[src/rtl/vx_alu_dot8.sv]
// Packed int8/uint8 dot-product PE: per lane, sum of four byte products of rs1 and rs2.
// Latency: LATENCY cycles from accept to result_valid. S0 holds the products and S1 the
// lane sums; any further stages are plain registers.
// Backpressure: the stages form a stall chain that collapses bubbles. execute_ready drops
// only when every stage is valid and result_ready is low.
//
// Ports:
//   clk, reset        : clock; synchronous active-high reset (clears the stage valid bits only)
//   execute_*         : input transaction (valid/ready, tag, tmask, is_signed, rs1, rs2)
//   result_*          : output transaction (valid/ready, tag, tmask, per-lane XLEN-bit dot product)
module vx_alu_dot8 #(
  parameter int NUM_LANES = 4,
  parameter int XLEN      = 32,
  parameter int LATENCY   = 2,
  parameter int TAG_WIDTH = 64
) (
  input  logic                      clk,
  input  logic                      reset,
  input  logic                      execute_valid,
  output logic                      execute_ready,
  input  logic [TAG_WIDTH-1:0]      execute_tag,
  input  logic [NUM_LANES-1:0]      execute_tmask,
  input  logic                      execute_is_signed,
  input  logic [NUM_LANES*XLEN-1:0] execute_rs1,
  input  logic [NUM_LANES*XLEN-1:0] execute_rs2,
  output logic                      result_valid,
  input  logic                      result_ready,
  output logic [TAG_WIDTH-1:0]      result_tag,
  output logic [NUM_LANES-1:0]      result_tmask,
  output logic [NUM_LANES*XLEN-1:0] result_data
);

  // A 9x9 signed byte product fits in 17 bits (65025 is the largest magnitude).
  // Four of these summed fit in 19 bits signed (260100 < 2^18).
  localparam int PW = 17;
  localparam int SW = 19;

  if (XLEN != 32 || LATENCY < 2) begin : g_param_check
    $error("vx_alu_dot8: XLEN must be 32 and LATENCY must be >= 2");
  end

  logic [LATENCY-1:0]                    v;
  logic [LATENCY-1:0]                    adv;
  logic [TAG_WIDTH-1:0]                  tag_q   [LATENCY];
  logic [NUM_LANES-1:0]                  tmask_q [LATENCY];
  logic [NUM_LANES-1:0][3:0][PW-1:0]     prod_d;
  logic [NUM_LANES-1:0][3:0][PW-1:0]     prod_q;
  logic [NUM_LANES*XLEN-1:0]             sum_d;
  // res_q[k] belongs to stage S(k+1); S0 carries products instead of sums.
  logic [NUM_LANES*XLEN-1:0]             res_q   [LATENCY-1];

  // Stall chain. adv[s] = !v[s] || adv[s+1], with the last stage tied to result_ready.
  // It is written in closed form: stage s may advance unless every stage from s to the
  // output is valid and the output is stalled. This avoids a combinational loop on the
  // adv vector.
  always_comb begin
    logic full_above;
    adv        = '0;
    full_above = 1'b0;
    for (int s = 0; s < LATENCY; s++) begin
      full_above = 1'b1;
      for (int k = s; k < LATENCY; k++) begin
        full_above = full_above & v[k];
      end
      adv[s] = result_ready || !full_above;
    end
  end

  assign execute_ready = adv[0];

  // Stage 0 multiply. Operands are widened to 9 bits (sign bit or zero) and then to the
  // product width, so one signed multiply covers both modes. Masked lanes load zeros so
  // their product registers do not toggle.
  always_comb begin
    logic [8:0]    a9;
    logic [8:0]    b9;
    logic [PW-1:0] a_ext;
    logic [PW-1:0] b_ext;
    prod_d = '0;
    a9     = '0;
    b9     = '0;
    a_ext  = '0;
    b_ext  = '0;
    for (int j = 0; j < NUM_LANES; j++) begin
      for (int i = 0; i < 4; i++) begin
        a9    = {execute_is_signed & execute_rs1[j*XLEN + 8*i + 7], execute_rs1[j*XLEN + 8*i +: 8]};
        b9    = {execute_is_signed & execute_rs2[j*XLEN + 8*i + 7], execute_rs2[j*XLEN + 8*i +: 8]};
        a_ext = {{(PW-9){a9[8]}}, a9};
        b_ext = {{(PW-9){b9[8]}}, b9};
        if (execute_tmask[j]) begin
          prod_d[j][i] = a_ext * b_ext;
        end
      end
    end
  end

  // Stage 1 add tree. The products are sign-extended, summed, and the sum is widened to
  // XLEN. Masked lanes already hold zero products, so their sum is zero.
  always_comb begin
    logic [SW-1:0] acc;
    sum_d = '0;
    acc   = '0;
    for (int j = 0; j < NUM_LANES; j++) begin
      acc = '0;
      for (int i = 0; i < 4; i++) begin
        acc = acc + {{(SW-PW){prod_q[j][i][PW-1]}}, prod_q[j][i]};
      end
      sum_d[j*XLEN +: XLEN] = {{(XLEN-SW){acc[SW-1]}}, acc};
    end
  end

  // Valid bits are the only reset state.
  always_ff @(posedge clk) begin
    if (reset) begin
      v <= '0;
    end else begin
      if (adv[0]) begin
        v[0] <= execute_valid;
      end
      for (int s = 1; s < LATENCY; s++) begin
        if (adv[s]) begin
          v[s] <= v[s-1];
        end
      end
    end
  end

  // Payload registers. Each stage loads only when it advances and the incoming slot
  // holds a real transaction. A bubble leaves stale data behind, which is harmless
  // because the valid bit is cleared.
  always_ff @(posedge clk) begin
    if (adv[0] && execute_valid) begin
      prod_q     <= prod_d;
      tag_q[0]   <= execute_tag;
      tmask_q[0] <= execute_tmask;
    end
    if (adv[1] && v[0]) begin
      res_q[0]   <= sum_d;
      tag_q[1]   <= tag_q[0];
      tmask_q[1] <= tmask_q[0];
    end
    for (int s = 2; s < LATENCY; s++) begin
      if (adv[s] && v[s-1]) begin
        res_q[s-1]   <= res_q[s-2];
        tag_q[s]     <= tag_q[s-1];
        tmask_q[s]   <= tmask_q[s-1];
      end
    end
  end

  assign result_valid = v[LATENCY-1];
  assign result_tag   = tag_q[LATENCY-1];
  assign result_tmask = tmask_q[LATENCY-1];
  assign result_data  = res_q[LATENCY-2];

endmodule

[config.mk]
export PLATFORM = asap7
export DESIGN_NAME = vx_alu_dot8
export DESIGN_NICKNAME = d
export VERILOG_FILES = /design/src/rtl/vx_alu_dot8.sv
export SDC_FILE = /design/constraint.sdc
export NUM_CORES = 2
export LEC_CHECK = 0
export ABC_CLOCK_PERIOD_IN_PS = 1165
export BUFFER_PORTS_ARGS = -buffer_cell BUFx2_ASAP7_75t_R
export CAP_MARGIN = 20
export CORE_MARGIN = 1
export CORE_UTILIZATION = 49
export CORNER = TC
export DETAILED_ROUTE_END_ITERATION = 7
export PLACE_DENSITY = 0.69
export SLEW_MARGIN = 10
export SYNTH_ARGS = -nofsm -noshare
export SYNTH_HDL_FRONTEND = slang
export SYNTH_SLANG_ARGS = --single-unit
[constraint.sdc]
# times in ps, capacitances in fF
create_clock -name clk -period 1165 [get_ports clk]
set_input_delay 58.25 -clock clk [delete_from_list [all_inputs] [get_ports clk]]
set_output_delay 58.25 -clock clk [all_outputs]
set_load 2 [all_outputs]
==> flow_summary_export.csv <==
group,metric,value,unit
run_status,outcome,"finished, final reports clean",
cells_and_area,drive_above_1_share,0.421,
drt,wl_per_cell,2.21,um
synth,yosys.area_share.xor_xnor,0.172,
clock_network,clk_latency,96,ps
synth,netlist_area,1020,sq um
setup_path,arrival,985,ps
setup_path,cp-end-kind,"flip-flop",
drt,drtAntennaViolNets,0,
cells_and_area,antenna_cells,0,
drt,drt-total-wl,20.9,mm
power,power_density,5950,nW/um^2
sta,skew,14.7,ps
sta,min_period,920,ps
sta,finalCritPeriodShare,0.790,
synth,synth_top_flop_cell,"DFFHQNx1",
clock_network,ctsResizeCount,0,
synth,synth_comb_area_leader,"adder cells",
global_route,grt_pass1_vias,66100,
global_route,overflow,0,
synth,yosys.area_share.simple,0.201,
floorplanning,pin_count,527,
sta,final-max-slew-violation-count,0,
global_route,grt_usage,0.111,
clock_network,cts_num_sinks,486,
power,leakagePower,808,nW
clock_network,cts_buffers,31,
global_route,grt_max_degree,130,
synth,postSynth.asyncResetShare,0,
sta,report.final.hold_viol_count,0,
drt,drt_iter0_drc,1446,
setup_path,cp.required,1230,ps
synth,synth_seq_area_share,0.139,
sta,tns,0,ps
setup_path,setup.worst_path.start_class,"input port",
setup_path,critical_path_class,"input port to flip-flop",
placed_design,portBuffers,526,
placed_design,routabilityCongestion,0.589,
synth,synth_top_area_frac,0.188,
sta,grt_setup_unrepaired,"false",
sta,setup_violations,0,
synth,ys_warn_count,1,
cells_and_area,area_delta_synth_final,4.17,%
placed_design,dp_hpwl,17.0,mm
clock_network,cts_htree_levels,1,
floorplanning,core_region_area,2060,sq um
sta,tightest_slew,278,ps
sta,relSlewSlack,0.130,
synth,ys_ff_latch,486,
synth,yosys-top-cells-count,"INVx1, AND2x2, FAx1, XNOR2x2, BUFx2",
synth,synth_largest_area_cell,"FAx1",
clock_network,clock_path_buffers,3,
drt,via_per_inst,7.24,
drt,num_vias,68300,
synth,ys_top_cells_by_area,"FAx1, DFFHQNx1, XNOR2x2",
global_route,grt_pass1_wl,33.4,mm
synth,synthMostInstantiatedCell,"INVx1",
synth,syn_inst,8818,
floorplanning,dieArea,2260,sq um
job,maxCapViolCount,0,
cells_and_area,final_core_util,0.513,
floorplanning,core.rowCount,168,
setup_path,worstPathMaxFanout,20,
floorplanning,chipHeight,47.5,um
drt,drc,0,
synth,synthesis.nets,10100,
sta,max_freq,1090,MHz
worst_hold_path,min_path_type,"input port to flip-flop",
clock_network,path_clk_slew,16,ps
clock_network,cts_tree,"done",
power,vdd_drop_max,3.13,mV
drt,firstDrtPassIters,4,
floorplanning,die_w,47.5,um
synth,synth_cell_types,50,
synth,synthAdderAreaFrac,0.230,
synth,synth-compound-area-share,0.137,
synth,syn_avg_cell_area,0.115,sq um
cells_and_area,final_nets,10300,
clock_network,cts.root.buffer_cell,"BUFx16f",
clock_network,postCtsSetupBuffers,0,
floorplanning,start_util,0.493,
-- critical path, stage by stage --
cell	delay, ps
BUFx8	26
INVx3	80
OR2x2	52
XNOR2x2	36
AND2x2	19
XNOR2x2	30
FAx1	40
INVx1	19
FAx1	38
INVx1	19
FAx1	131
FAx1	62
INVx1	23
XNOR2x2	42
OR3x1	30
OA21x2	20
AO22x1	26
AND5x1	31
OA21x2	31
OA21x2	24
OAI22x1	15
XNOR2x2	43
OAI22x1	14
-- cells in the final DEF, fill, tap and decap left out, types with 162 or more instances in the layout --
| master | netlist | routed |
|---|---|---|
| INVx1 | 1848 | 1847 |
| AND2x2 | 946 | 946 |
| FAx1 | 935 | 935 |
| XNOR2x2 | 787 | 787 |
| BUFx2 | 553 | 670 |
| DFFHQNx1 | 486 | 486 |
| NAND2x1 | 429 | 429 |
| AO21x1 | 378 | 377 |
| OA21x2 | 343 | 343 |
| MAJx2 | 327 | 327 |
| NOR2x1 | 303 | 303 |
| XOR2x2 | 291 | 291 |
| AND3x1 | 184 | 184 |
| OR3x1 | 166 | 166 |
| OR2x2 | 162 | 162 |
-- where the power goes --
part           total (mW)  internal [mW]  switching (mW)
Combinational        4.94           2.58            2.36
Clock               0.518          0.307           0.211
Sequential          0.841          0.763          0.0782
Total                6.30           3.65            2.65
-- timing repair --
action / 4_1_cts / 5_1_grt
hold buffers: 144 / 0
hold endpoints to repair: 69 / 0
endpoints found under the setup margin: 0 / 0
-- stage by stage --
step           worst slack (ps)  total power [mW]  area (sq um)  hold WS (ps)  std cells
6_report                    245              6.30          1060          14.0       9431
2_1_floorplan               142              5.33          1020          50.2       8818
4_1_cts                     275              6.32          1060       0.00856       9428
5_1_grt                     224              6.55          1060          7.59       9431
3_5_place_dp                189              5.80          1030          51.7       9227
3_3_place_gp                190              5.75          1030          51.5       9227
-- routing by layer --
metal / routed length, um / global-route usage / up-vias / part of all wire
M1: - / - / 25200 / -
M2: 7740 / 0.263 / 39500 / 0.37
M3: 10400 / 0.231 / 3342 / 0.50
M4: 2190 / 0.0270 / 311 / 0.10
M5: 529 / 0.0163 / 6 / 0.025
M6: 12 / 0 / 2 / 0.00057
M7: 0 / 0 / - / 0
-- area by class of cell --
| type | instances | area, sq um |
|---|---|---|
| flip-flops and latches | 486 | 142 |
| multi-input cells | 5914 | 752 |
| clock inverters | 15 | 3.00 |
| clock buffers | 42 | 15.4 |
| fillers | 10400 | 1000 |
| repair buffers | 702 | 53.3 |
| inverters | 1851 | 81.0 |
| well taps | 421 | 12.3 |
-- sequential cells by signal, summed over array words and instances (netlist names) --
| register | cells |
|---|---|
| tag_q | 128 |
| tmask_q | 8 |
| prod_q | 272 |
| res_q | 76 |
| v | 2 |
-- final timing paths --
| check | from | end | slack [ps] | cells after the start |
|---|---|---|---|---|
| max | execute_is_signed | prod_q[117] | 245 | 23 |
| min | execute_tmask[0] | tmask_q[0][0] | 14 | 2 |
| max reg2reg | prod_q[205] | res_q[0][126] | 287 | 26 |
| min reg2reg | prod_q[229] | prod_q[229] | 52 | 1 |
-- logic make-up (layout without fill, tap and decap cells) --
family,count (synthesis),in the layout
AOI/OAI and AO/OA,1261,1261
xor gates and xnor gates,1089,1089
adders and majority gates,1262,1262
buffers and inverters,2418,2610
DFF,486,486
and+or+nand+nor,2302,2302
Note: power is estimated with default switching activity, not from simulation.
